--- src/rtl/muldiv_pkg.sv ---
// Shared definitions for the EX-stage multiply/divide sequencer.
//
// Contents:
//   MULDIV_ITERATIONS  number of shift-add / shift-subtract steps per operation
//   COUNT_W            width of the iteration counter
//   muldiv_op_t        operation encoding as presented on the op port
//   muldiv_state_t     sequencer state encoding
//   is_signed_op       true for MULT / DIV
//   is_div_op          true for DIV / DIVU
//   magnitude          absolute value for signed ops, raw value otherwise
package muldiv_pkg;

    localparam int MULDIV_ITERATIONS = 32;
    localparam int COUNT_W           = $clog2(MULDIV_ITERATIONS);

    typedef enum logic [1:0] {
        OP_MULT  = 2'b00,
        OP_MULTU = 2'b01,
        OP_DIV   = 2'b10,
        OP_DIVU  = 2'b11
    } muldiv_op_t;

    typedef enum logic [1:0] {
        ST_IDLE = 2'b00,
        ST_CALC = 2'b01,
        ST_FIX  = 2'b10,
        ST_DONE = 2'b11
    } muldiv_state_t;

    function automatic logic is_signed_op(input muldiv_op_t o);
        return (o == OP_MULT) || (o == OP_DIV);
    endfunction

    function automatic logic is_div_op(input muldiv_op_t o);
        return (o == OP_DIV) || (o == OP_DIVU);
    endfunction

    // 32'h80000000 maps onto itself, which is exactly the unsigned magnitude 2^31.
    function automatic logic [31:0] magnitude(input logic [31:0] v, input logic signed_op);
        return (signed_op && v[31]) ? (32'd0 - v) : v;
    endfunction

endpackage

--- src/rtl/muldiv_step.sv ---
// One iteration of the sequential multiply/divide datapath (purely combinational).
//
// Ports:
//   is_div    1 = restoring shift-subtract divide step, 0 = shift-add multiply step
//   acc       64-bit accumulator
//                multiply: {partial product high, remaining multiplier bits}
//                divide:   {partial remainder, dividend bits / quotient bits}
//   operand   multiplicand (multiply) or divisor (divide), already a magnitude
//   acc_next  accumulator after this step
module muldiv_step (
    input  logic        is_div,
    input  logic [63:0] acc,
    input  logic [31:0] operand,
    output logic [63:0] acc_next
);

    logic [32:0] partial;
    logic [32:0] sum;
    logic [32:0] rem_shift;
    logic [31:0] diff;

    // The divide difference is only kept when rem_shift >= operand, in which
    // case it is always smaller than operand and fits in 32 bits.
    always_comb begin
        partial   = acc[0] ? {1'b0, operand} : 33'd0;
        sum       = {1'b0, acc[63:32]} + partial;
        rem_shift = {acc[63:32], acc[31]};
        diff      = rem_shift[31:0] - operand;

        if (is_div) begin
            if (rem_shift >= {1'b0, operand}) begin
                acc_next = {diff, acc[30:0], 1'b1};
            end else begin
                acc_next = {rem_shift[31:0], acc[30:0], 1'b0};
            end
        end else begin
            acc_next = {sum, acc[31:1]};
        end
    end

endmodule

--- src/rtl/ex_muldiv_sequencer.sv ---
// Iterative MIPS-style HI/LO multiply/divide unit for the EX stage.
// Operands are reduced to magnitudes, 32 steps are run through muldiv_step,
// signs are fixed up, and the result lands in HI/LO.
//
// Optional build macro: MULDIV_DEBUG_EN adds debug_muldivState,
// debug_muldivCount and debug_muldivAcc outputs.
//
// Ports:
//   clk, rst_n          clock, asynchronous active-low reset
//   start, op           request an operation (00 MULT, 01 MULTU, 10 DIV, 11 DIVU)
//   operandA, operandB  rs / rt values, sampled with start
//   flush               abandon any in-flight operation
//   writeHi, writeLo,
//   writeData           MTHI / MTLO, honoured only while idle
//   hi, lo              architectural HI / LO
//   busy                sequencer not idle
//   stallRequest        combinational hold request to IF/ID/EX
//   done                one-cycle registered pulse after a result is written
module ex_muldiv_sequencer
    import muldiv_pkg::*;
(
    input  logic        clk,
    input  logic        rst_n,
    input  logic        start,
    input  logic [1:0]  op,
    input  logic [31:0] operandA,
    input  logic [31:0] operandB,
    input  logic        flush,
    input  logic        writeHi,
    input  logic        writeLo,
    input  logic [31:0] writeData,
    output logic [31:0] hi,
    output logic [31:0] lo,
    output logic        busy,
    output logic        stallRequest,
    output logic        done
`ifdef MULDIV_DEBUG_EN
    ,
    output logic [1:0]  debug_muldivState,
    output logic [4:0]  debug_muldivCount,
    output logic [63:0] debug_muldivAcc
`endif
);

    muldiv_state_t      state;
    muldiv_state_t      state_next;
    logic [COUNT_W-1:0] count;
    muldiv_op_t         op_reg;
    muldiv_op_t         op_in;
    logic               sign_a;
    logic               sign_b;
    logic [31:0]        operand_a_raw;
    logic [31:0]        operand_b;
    logic [63:0]        acc;
    logic [63:0]        acc_step;
    logic               op_signed;
    logic               op_div;
    logic               start_signed;
    logic [31:0]        result_hi;
    logic [31:0]        result_lo;

    assign op_in        = muldiv_op_t'(op);
    assign start_signed = is_signed_op(op_in);
    assign op_signed    = is_signed_op(op_reg);
    assign op_div       = is_div_op(op_reg);
    assign busy         = (state != ST_IDLE);

    muldiv_step u_step (
        .is_div   (op_div),
        .acc      (acc),
        .operand  (operand_b),
        .acc_next (acc_step)
    );

    always_ff @(posedge clk or negedge rst_n) begin
        if (!rst_n) begin
            state <= ST_IDLE;
        end else begin
            state <= state_next;
        end
    end

    // Flush overrides every transition, including a start seen in IDLE.
    always_comb begin
        state_next   = state;
        stallRequest = 1'b0;
        case (state)
            ST_IDLE: begin
                stallRequest = start;
                if (start) begin
                    state_next = ST_CALC;
                end
            end
            ST_CALC: begin
                stallRequest = 1'b1;
                if (count == '0) begin
                    state_next = ST_FIX;
                end
            end
            ST_FIX: begin
                stallRequest = 1'b1;
                state_next   = ST_DONE;
            end
            ST_DONE: begin
                state_next = ST_IDLE;
            end
            default: begin
                state_next = ST_IDLE;
            end
        endcase
        if (flush) begin
            state_next = ST_IDLE;
        end
    end

    // Sign fixup of the magnitude result. Divide-by-zero bypasses the fixup
    // and reports the raw dividend in HI with an all-ones quotient.
    always_comb begin
        result_hi = acc[63:32];
        result_lo = acc[31:0];
        if (op_div) begin
            if (operand_b == 32'd0) begin
                result_hi = operand_a_raw;
                result_lo = 32'hFFFF_FFFF;
            end else begin
                if (op_signed && (sign_a ^ sign_b)) begin
                    result_lo = 32'd0 - acc[31:0];
                end
                if (op_signed && sign_a) begin
                    result_hi = 32'd0 - acc[63:32];
                end
            end
        end else if (op_signed && (sign_a ^ sign_b)) begin
            {result_hi, result_lo} = 64'd0 - acc;
        end
    end

    // Operand capture, iteration and HI/LO update. MTHI/MTLO are only taken
    // in IDLE; a write and a start in the same cycle both take effect.
    always_ff @(posedge clk or negedge rst_n) begin
        if (!rst_n) begin
            count         <= '0;
            op_reg        <= OP_MULT;
            sign_a        <= 1'b0;
            sign_b        <= 1'b0;
            operand_a_raw <= 32'd0;
            operand_b     <= 32'd0;
            acc           <= 64'd0;
            hi            <= 32'd0;
            lo            <= 32'd0;
            done          <= 1'b0;
        end else begin
            done <= (state == ST_DONE) && !flush;
            case (state)
                ST_IDLE: begin
                    if (writeHi) begin
                        hi <= writeData;
                    end
                    if (writeLo) begin
                        lo <= writeData;
                    end
                    if (start && !flush) begin
                        op_reg        <= op_in;
                        sign_a        <= operandA[31];
                        sign_b        <= operandB[31];
                        operand_a_raw <= operandA;
                        operand_b     <= magnitude(operandB, start_signed);
                        acc           <= {32'd0, magnitude(operandA, start_signed)};
                        count         <= COUNT_W'(MULDIV_ITERATIONS - 1);
                    end
                end
                ST_CALC: begin
                    if (!flush) begin
                        acc <= acc_step;
                        if (count != '0) begin
                            count <= count - COUNT_W'(1);
                        end
                    end
                end
                ST_FIX: begin
                    if (!flush) begin
                        hi <= result_hi;
                        lo <= result_lo;
                    end
                end
                default: begin
                end
            endcase
        end
    end

`ifdef MULDIV_DEBUG_EN
    assign debug_muldivState = state;
    assign debug_muldivCount = count;
    assign debug_muldivAcc   = acc;
`endif

endmodule

--- config.mk ---
export PLATFORM = ihp-sg13g2
export DESIGN_NAME = ex_muldiv_sequencer
export DESIGN_NICKNAME = d
export VERILOG_FILES = /design/src/rtl/muldiv_pkg.sv /design/src/rtl/muldiv_step.sv /design/src/rtl/ex_muldiv_sequencer.sv
export SDC_FILE = /design/constraint.sdc
export NUM_CORES = 1
export LEC_CHECK = 0
export BUFFER_PORTS_ARGS = -buffer_cell sg13g2_buf_2
export CAP_MARGIN = 30
export CORE_ASPECT_RATIO = 1.25
export CORE_MARGIN = 18
export CORE_UTILIZATION = 40
export CTS_BUF_LIST = sg13g2_buf_8 sg13g2_buf_16
export DETAILED_ROUTE_END_ITERATION = 6
export PLACE_DENSITY_LB_ADDON = 0.05
export SYNTH_ARGS = -nofsm -noshare
export SYNTH_HDL_FRONTEND = slang
export SYNTH_SLANG_ARGS = --single-unit
--- constraint.sdc ---
create_clock -name clk -period 8.2 [get_ports clk]
set_input_delay 2.05 -clock clk [delete_from_list [all_inputs] [get_ports clk]]
set_output_delay 2.05 -clock clk [all_outputs]
set_load 0.03 [all_outputs]
==> results_dict.tcl, run 1 <==
set metrics [dict create \
    dieArea_um2 105000 \
    setup_viol 0 \
    synthCells 2623 \
    grt_pass1_vias 18300 \
    cts_tree "built" \
    grtUsageTotal 0.113 \
    maxCapViolCount 0 \
    metal3_length_mm 40.0 \
    grt_first_pass_wirelength_mm 136 \
    first_iter_violations 1318 \
    preCtsSetupSlack_ns 3.76 \
    crit_arrival_ns 2.37 \
    first_pass_iters 4 \
    maxSlewHeadroom 0.597 \
    metal2_length_mm 47.5 \
    regMostFlops "acc" \
    die_width_um 293 \
    avgSynthCellArea_um2 12.6 \
    path_max_fanout 3 \
    cts_num_sinks 203 \
    synth_seq_area_share 0.301 \
    fillers 5215 \
    layout_min_cycle_time_ns 4.42 \
    ant_nets 0 \
    fmax_mhz 226 \
    area_growth_pct 7.53 \
    coreArea_um2 81400 \
    synth_top_area_share 0.301 \
    final.setup_skew_ns 0.0129 \
    hold_class "reg2reg" \
    yosysTopAreaCell "dfrbpq_1" \
    finalWirelength_mm 92.0 \
    cts_root_buf "buf_16" \
    clkTransAtPathRegs_ns 0.03 \
    start_kind "primary input" \
    final_util 0.436 \
    taps 0 \
    timing.final.ws_setup_ns 3.78 \
    ios 171 \
    postCtsSetupBuffers 0 \
    p_leak_nw 3010 \
    syn-num-nets 2727 \
    end_kind "primary output" \
    finalSetupTns_ns 0 \
    fp-row-count 84 \
    synth_cell_types 35 \
    yosys_warnings 1 \
    clock_latency_ns 0.27 \
    route.metal4.wl_mm 4.56 \
    fin_nets 2867 \
    drv_fanout 0 \
    via_per_inst 6.74 \
    cts-buffers-inserted 31 \
    largest_reg_flops 64 \
    wl_per_cell_um 33.3 \
    htree_levels 2 \
    floorplan.initialDensity 0.406 \
    rsz0062_at_grt "no" \
    worstSetupPathType "in2out" \
    place_hpwl_mm 76.8 \
    ctsResizeCount 0 \
    grt_max_degree 9 \
    final-max-slew-violation-count 0 \
    antenna_found_initial 0 \
    ctsLongestPathBuffers 3 \
    drive_gt1_frac 0.0767 \
    drc 0 \
    ir_drop_uv 2950 \
    worstPathRequired_ns 6.15 \
    powerDensity_nw_per_um2 134 \
    ys_ff_latch 203 \
    grt_remaining_overflow 0 \
    place_congestion 0.490 \
    status "finished, final reports clean" \
    vias 18600 \
    finalCritPeriodShare 0.539 \
    hold_viol 0 \
    num_antenna_cells 0 \
    whs_ns 0.282 \
    port_buffers 170 \
    total_power_w 0.00476 \
    tightest_slew_ns 1.01 \
    syn-cell-area_um2 33000 \
    cts_hold_buffers 0 \
    fp.dieH_um 357 \
    synth.top_cells.by_area "dfrbpq_1, o21ai_1, xnor2_1" \
]
per-stage QoR:
stage	cells	instance area, um2
final	2764	35500
after global routing	2764	35500
after CTS	2764	35500
after detailed placement	2730	34000
after global placement	2730	34000
after floorplan	2623	33000
Yosys cell counts:
cell type	instances
nor2_2	1
nand2b_1	69
nor3_2	1
a22oi_1	77
xnor2_1	189
dfrbpq_1	203
a221oi_1	34
nand3b_1	6
buf_4	4
a21o_1	33
nand2_1	306
or3_1	11
nor4_2	4
buf_16	1
and3_2	1
a21oi_1	212
and3_1	13
and4_1	7
inv_1	110
nor2b_1	42
or2_2	1
nand3_1	59
nand4_1	25
o21ai_1	342
buf_8	2
mux2_1	84
nor3_1	72
and2_1	30
nor2_1	228
or4_1	11
or2_1	25
xor2_1	67
nor4_1	26
buf_2	23
buf_1	304
final cells by class:
cell class                 count  area [um2]  share of cell area
multi-input combinational   1976       19900               0.561
sequential                   203        9940               0.280
timing repair buffer         441        3510              0.0988
clock buffer                  34        1540              0.0434
inverter                     110         599              0.0169
final timing paths:
check                               from       endpoint  slack, ns  depth (start not counted)
setup reg to reg                  acc[0]        acc[59]       4.98                         14
min in group asynchronous          rst_n  operand_b[29]       1.99                          1
hold / removal             operand_b[17]  operand_b[17]       0.28                          2
setup / recovery                   start   stallRequest       3.78                          4
hold reg to reg            operand_b[17]  operand_b[17]       0.28                          2
max in group asynchronous          rst_n         lo[12]       4.40                          8
critical path, stage by stage:
cell     delay (ns)
buf_2          0.07
nor3_1         0.08
a21oi_1        0.05
buf_2          0.12
logic make-up (layout without fill, tap and decap cells):
group | after synthesis | in the layout | share of synthesized area
XOR/XNOR | 256 | 256 | 0.113
AND/OR/NAND/NOR | 938 | 938 | 0.239
multiplexers | 84 | 84 | 0.0461
buffers and inverters | 444 | 585 | 0.0958
AO/OA/AOI/OAI | 698 | 698 | 0.205
flip-flops | 203 | 203 | 0.301
where the power goes:
group	total [W]	switching, W	internal (W)
sequential	0.00181	0.000192	0.00162
combinational	0.00202	0.00127	0.000750
clock	0.000929	0.000324	0.000603
total	0.00476	0.00179	0.00297
cell usage in the layout, fill, tap and decap left out, types with 42 or more instances in the layout:
| cell | instances |
|---|---|
| nor2_1 | 228 |
| a22oi_1 | 77 |
| inv_1 | 110 |
| a21oi_1 | 212 |
| xnor2_1 | 189 |
| nand2_1 | 306 |
| xor2_1 | 67 |
| buf_1 | 271 |
| buf_2 | 170 |
| dfrbpq_1 | 203 |
| nor2b_1 | 42 |
| nor3_1 | 72 |
| nand2b_1 | 69 |
| mux2_1 | 84 |
| nand3_1 | 59 |
| o21ai_1 | 342 |
per-layer routing:
layer	part of all wire	GRT usage	vias up
Metal4	0.050	0.00504	0
Metal1	-	-	9216
Metal5	0	0	-
Metal3	0.43	0.174	552
Metal2	0.52	0.284	8851
Note: power is estimated with default switching activity, not from simulation.
==> run 2: changes to the inputs <==
==> constraint.sdc (replaced) <==
create_clock -name clk -period 4.1 [get_ports clk]
set_input_delay 1.025 -clock clk [delete_from_list [all_inputs] [get_ports clk]]
set_output_delay 1.025 -clock clk [all_outputs]
set_load 0.03 [all_outputs]
==> run 2 against run 1 <==
  * Via count up 0.60%
  * Non-clock buffer count is 10 higher
  * Count of clock-buffer cells in the layout is the same
  * Cell area grew 0.22%
  * Clock power up 100%
  * Die area did not move
  * Cell count up 0.36%
==> results_dict.tcl, run 2 (same netlist as run 1, synthesis figures left out) <==
set metrics [dict create \
    status "finished, final reports clean" \
    final-max-slew-violation-count 0 \
    taps 0 \
    hold_viol 0 \
    path_max_fanout 6 \
    p_leak_nw 2990 \
    regMostFlops "acc" \
    vias 18700 \
    combinationalPowerShare 0.426 \
    first_pass_iters 5 \
    powerDensity_nw_per_um2 269 \
    ios 171 \
    final.setup_skew_ns 0.0114 \
    num_antenna_cells 0 \
    maxCapViolCount 0 \
    cts_tree "built" \
    place_hpwl_mm 78.4 \
    coreArea_um2 81400 \
    grt_remaining_overflow 0 \
    swShare 0.379 \
    rsz0062_at_grt "no" \
    grtUsageTotal 0.116 \
    hold_class "reg2reg" \
    setup_viol 0 \
    antenna_found_initial 1 \
    multi_input_area_um2 19900 \
    start_kind "primary input" \
    htree_levels 2 \
    fin_nets 2877 \
    finalWirelength_mm 94.9 \
    largest_reg_flops 64 \
    maxSlewHeadroom 0.745 \
    cts_num_sinks 203 \
    grt_first_pass_wirelength_mm 138 \
    fmax_mhz 318 \
    dieArea_um2 105000 \
    worstSetupPathType "in2reg" \
    drv_fanout 0 \
    final_area_um2 35600 \
    cts-buffers-inserted 31 \
    seqCellArea_um2 9940 \
    grt_max_degree 9 \
    fillers 5267 \
    via_per_inst 6.75 \
    postCtsSetupBuffers 0 \
    clock_latency_ns 0.26 \
    ant_nets 0 \
    ir_drop_uv 6120 \
    end_kind "flop" \
    seqPwrFrac 0.378 \
    first_iter_violations 1180 \
    drc 0 \
    layout_common_cells "o21ai_1, nand2_1, buf_1" \
    drive_gt1_frac 0.0775 \
    port_buffers 170 \
    layout_min_cycle_time_ns 3.14 \
    ctsLongestPathBuffers 3 \
    place_congestion 0.489 \
    dpl_cell_area_um2 34100 \
    fp-row-count 84 \
    finalCritPeriodShare 0.767 \
    floorplan.initialDensity 0.406 \
    pwr-share-clk 0.196 \
    tightest_slew_ns 0.639 \
    cts_hold_buffers 0 \
    area_growth_pct 7.76 \
    ctsResizeCount 0 \
    final_common_cell "o21ai_1" \
    finalSetupTns_ns 0 \
    die_width_um 293 \
    p_int_w 0.00595 \
    clkTransAtPathRegs_ns 0.03 \
    grt_pass1_vias 18100 \
    cts_root_buf "buf_16" \
    crit_arrival_ns 3.28 \
    worstPathRequired_ns 4.24 \
    fp.dieH_um 357 \
    p_switching_w 0.00363 \
    wl_per_cell_um 34.2 \
]
==> run 2: cell types whose count changed in the layout (fill, tap and decap cells not counted), sizes merged <==
cell | previous run | this run
buf | 475 | 485
==> run 2: path summary, 6_finish.rpt <==
kind,from,cells past startpoint,slack [ns],end
setup / recovery,operandA[0],13,0.96,acc[30]
setup reg to reg,acc[38],14,1.07,acc[63]
min in group asynchronous,rst_n,1,1.03,operand_b[31]
max in group asynchronous,rst_n,5,2.05,hi[20]
hold / removal,operand_b[17],2,0.28,operand_b[17]
hold reg to reg,operand_b[17],2,0.28,operand_b[17]
==> run 2: metal layers <==
metal,vias up,global-route usage,wire length [um]
Metal3,562,0.176,40900
Metal4,0,0.00220,4200
Metal5,-,0,0
Metal1,9258,-,-
Metal2,8910,0.297,49800
==> run 2: through the flow <==
| step | hold slack (ns) | utilization | power (W) | instances | worst slack, ns |
|---|---|---|---|---|---|
| after floorplan | 0.263 | - | 0.00645 | 2623 | 0.975 |
| after global placement | 0.271 | 0.418 | 0.00767 | 2740 | 0.683 |
| after detailed placement | 0.274 | 0.418 | 0.00770 | 2740 | 0.683 |
| after CTS | 0.282 | 0.437 | 0.00958 | 2774 | 0.984 |
| after global routing | 0.293 | 0.437 | 0.0101 | 2774 | 0.799 |
| final | 0.278 | 0.437 | 0.00958 | 2774 | 0.957 |
==> run 2: worst max-delay path, cell delays in order <==
cell,delay [ns]
buf_2,0.09
nor4_1,0.29
and4_1,0.25
and4_1,0.22
nand4_1,0.29
or3_1,0.25
or4_1,0.21
nor3_1,0.14
nor2b_1,0.16
inv_1,0.06
o21ai_1,0.11
xor2_1,0.13
o21ai_1,0.06
==> run 2: cell type report <==
cell class / count / area share
Multi-Input combinational cell: 1976 / 0.560
Sequential cell: 203 / 0.279
Timing Repair Buffer: 451 / 0.101
Clock buffer: 34 / 0.0433
Inverter: 110 / 0.0168
==> run 2: power by group through the flow <==
stage	registers [W]	clock network [W]	logic, W
floorplan	0.00342	0	0.00303
global placement	0.00365	0	0.00402
detailed placement	0.00365	0	0.00405
CTS	0.00363	0.00188	0.00406
global route	0.00369	0.00196	0.00450
finish	0.00363	0.00188	0.00408
==> run 3: changes to the inputs <==
==> constraint.sdc (replaced) <==
create_clock -name clk -period 2.9 [get_ports clk]
set_input_delay 0.725 -clock clk [delete_from_list [all_inputs] [get_ports clk]]
set_output_delay 0.725 -clock clk [all_outputs]
set_load 0.03 [all_outputs]
==> run 3 against run 2 <==
  * Cell count grew 2.7%
  * Via count is essentially flat
  * Count of clock-buffer cells in the layout is the same
  * Non-clock buffer count grew 74
  * Flip-flop and latch count is the same
  * First-iteration DRC count grew 7.9%
  * Largest cell class unchanged
  * Wire length shrank 0.80%
  * Register-to-register slack lost 0.82 ns
  * Cell area grew 1.8%
  * Clock power grew 40%
  * Critical path type is now reg2reg
  * Worst hold slack gained 0.028 ns
  * Sequential share of layout area shrank 0.50 points
==> results_dict.tcl, run 3 (same netlist as run 1, synthesis figures left out) <==
set metrics [dict create \
    p_int_w 0.00856 \
    finalSetupTns_ns 0 \
    clkTransAtPathRegs_ns 0.03 \
    coreArea_um2 81400 \
    grt_max_degree 9 \
    worstPathRequired_ns 3.04 \
    metal3_length_mm 40.7 \
    htree_levels 2 \
    drv_fanout 0 \
    busiest_layer "Metal2" \
    crit_arrival_ns 2.79 \
    vias 18700 \
    tightest_slew_ns 0.530 \
    first_iter_violations 1273 \
    end_kind "flop" \
    total_power_w 0.0137 \
    final_common_cell "o21ai_1" \
    finalWirelength_mm 94.1 \
    multi_input_area_um2 19900 \
    dieArea_um2 105000 \
    grt_first_pass_wirelength_mm 137 \
    ant_nets 0 \
    cts_hold_buffers 0 \
    rsz0062_at_grt "no" \
    regMostFlops "acc" \
    p_switching_w 0.00513 \
    drc 0 \
    swShare 0.375 \
    drive_gt1_frac 0.0850 \
    place_congestion 0.511 \
    largest_reg_flops 64 \
    via_per_inst 6.58 \
    first_pass_iters 5 \
    cts_root_buf "buf_16" \
    startpoint "acc[0]" \
    cts-buffers-inserted 31 \
    p_leak_nw 2950 \
    r2r_start "acc[0]" \
    combinationalPowerShare 0.434 \
    hold_start "hi[0]" \
    seqPwrFrac 0.373 \
    pwr-share-clk 0.193 \
    layout_min_cycle_time_ns 2.65 \
    final.setup_skew_ns 0.00987 \
    grt_pass1_vias 18300 \
    dpl_cell_area_um2 34700 \
    path_max_fanout 8 \
    cts_tree "built" \
    num_antenna_cells 0 \
    die_width_um 293 \
    floorplan.initialDensity 0.406 \
    area_growth_pct 9.74 \
    fmax_mhz 377 \
    fp.dieH_um 357 \
    wl_per_cell_um 33.1 \
    start_kind "flop" \
    final-max-slew-violation-count 0 \
    antenna_found_initial 0 \
    grtUsageTotal 0.115 \
    seqCellArea_um2 9940 \
    preCtsSetupSlack_ns 0.0238 \
    route.metal4.wl_mm 4.29 \
    place_hpwl_mm 78.7 \
    ctsLongestPathBuffers 3 \
    cts_num_sinks 203 \
    grt_use_metal4 0.00639 \
    grt_use_metal2 0.286 \
    maxCapViolCount 0 \
    final_area_um2 36200 \
    clock_latency_ns 0.27 \
    hold_viol 0 \
    setup_viol 0 \
    port_buffers 170 \
    timing.final.ws_setup_ns 0.248 \
    powerDensity_nw_per_um2 378 \
    ir_drop_uv 11900 \
    metal2_length_mm 49.1 \
    fillers 5254 \
    use_metal3 0.177 \
    fin_nets 2951 \
    hold_class "reg2reg" \
    finalCritPeriodShare 0.914 \
    status "finished, final reports clean" \
    worstSetupPathType "reg2reg" \
    grt_remaining_overflow 0 \
    layout_common_cells "o21ai_1, buf_1, nand2_1" \
    taps 0 \
    fp-row-count 84 \
    ios 171 \
    maxSlewHeadroom 0.788 \
]
## run 3: cell types whose count changed in the layout (fill, tap and decap cells not counted), sizes merged
| cell | before | now |
|---|---|---|
| buf | 485 | 559 |
## run 3: area by class of cell
cell class              instances  share of cell area
repair buffers                525               0.117
multi-input cells            1976               0.550
flip-flops and latches        203               0.274
clock buffers                  34              0.0425
inverters                     110              0.0165
## run 3: worst max-delay path: stages (launching register included)
cell and delay [ns]:
dfrbpq_1 0.23, buf_1 0.19, buf_1 0.20, buf_1 0.18, a21o_1 0.18, nand3_1 0.12, nor4_1 0.22, nand2_1 0.09
o21ai_1 0.23, a22oi_1 0.22, or2_1 0.18, nand2_1 0.07, a221oi_1 0.08, buf_2 0.11, xnor2_1 0.10, a22oi_1 0.08
o21ai_1 0.06
## run 3: path summary, 6_finish.rpt
path,endpoint,slack [ns],cells after the start
min in group asynchronous,acc[61],0.79,1
setup reg to reg,acc[61],0.25,16
hold / removal,hi[0],0.31,2
hold reg to reg,hi[0],0.31,2
setup / recovery,acc[61],0.25,16
max in group asynchronous,acc[37],1.39,5
## run 3: power by group through the flow
stage	Clock, W	Sequential (W)	Combinational (W)
finish	0.00264	0.00511	0.00594
global route	0.00277	0.00520	0.00654
CTS	0.00266	0.00513	0.00590
detailed placement	0	0.00515	0.00588
global placement	0	0.00515	0.00584
floorplan	0	0.00483	0.00428
## run 3: per-stage QoR
| step | utilization | hold slack (ns) | std cells |
|---|---|---|---|
| final | 0.445 | 0.306 | 2848 |
| after global routing | 0.445 | 0.318 | 2848 |
| after CTS | 0.445 | 0.304 | 2847 |
| after detailed placement | 0.426 | 0.288 | 2813 |
| after global placement | 0.426 | 0.296 | 2813 |
| after floorplan | - | 0.263 | 2623 |
## run 3: repair_timing
action,CTS,global route
resized for setup,0,2
endpoints found under the setup margin,0,3
setup buffers,0,1
## run 3: layer usage
metal / up-vias / share of wire
Metal4: 4 / 0.046
Metal2: 8842 / 0.52
Metal1: 9398 / -
Metal3: 496 / 0.43
Metal5: - / 0.00051
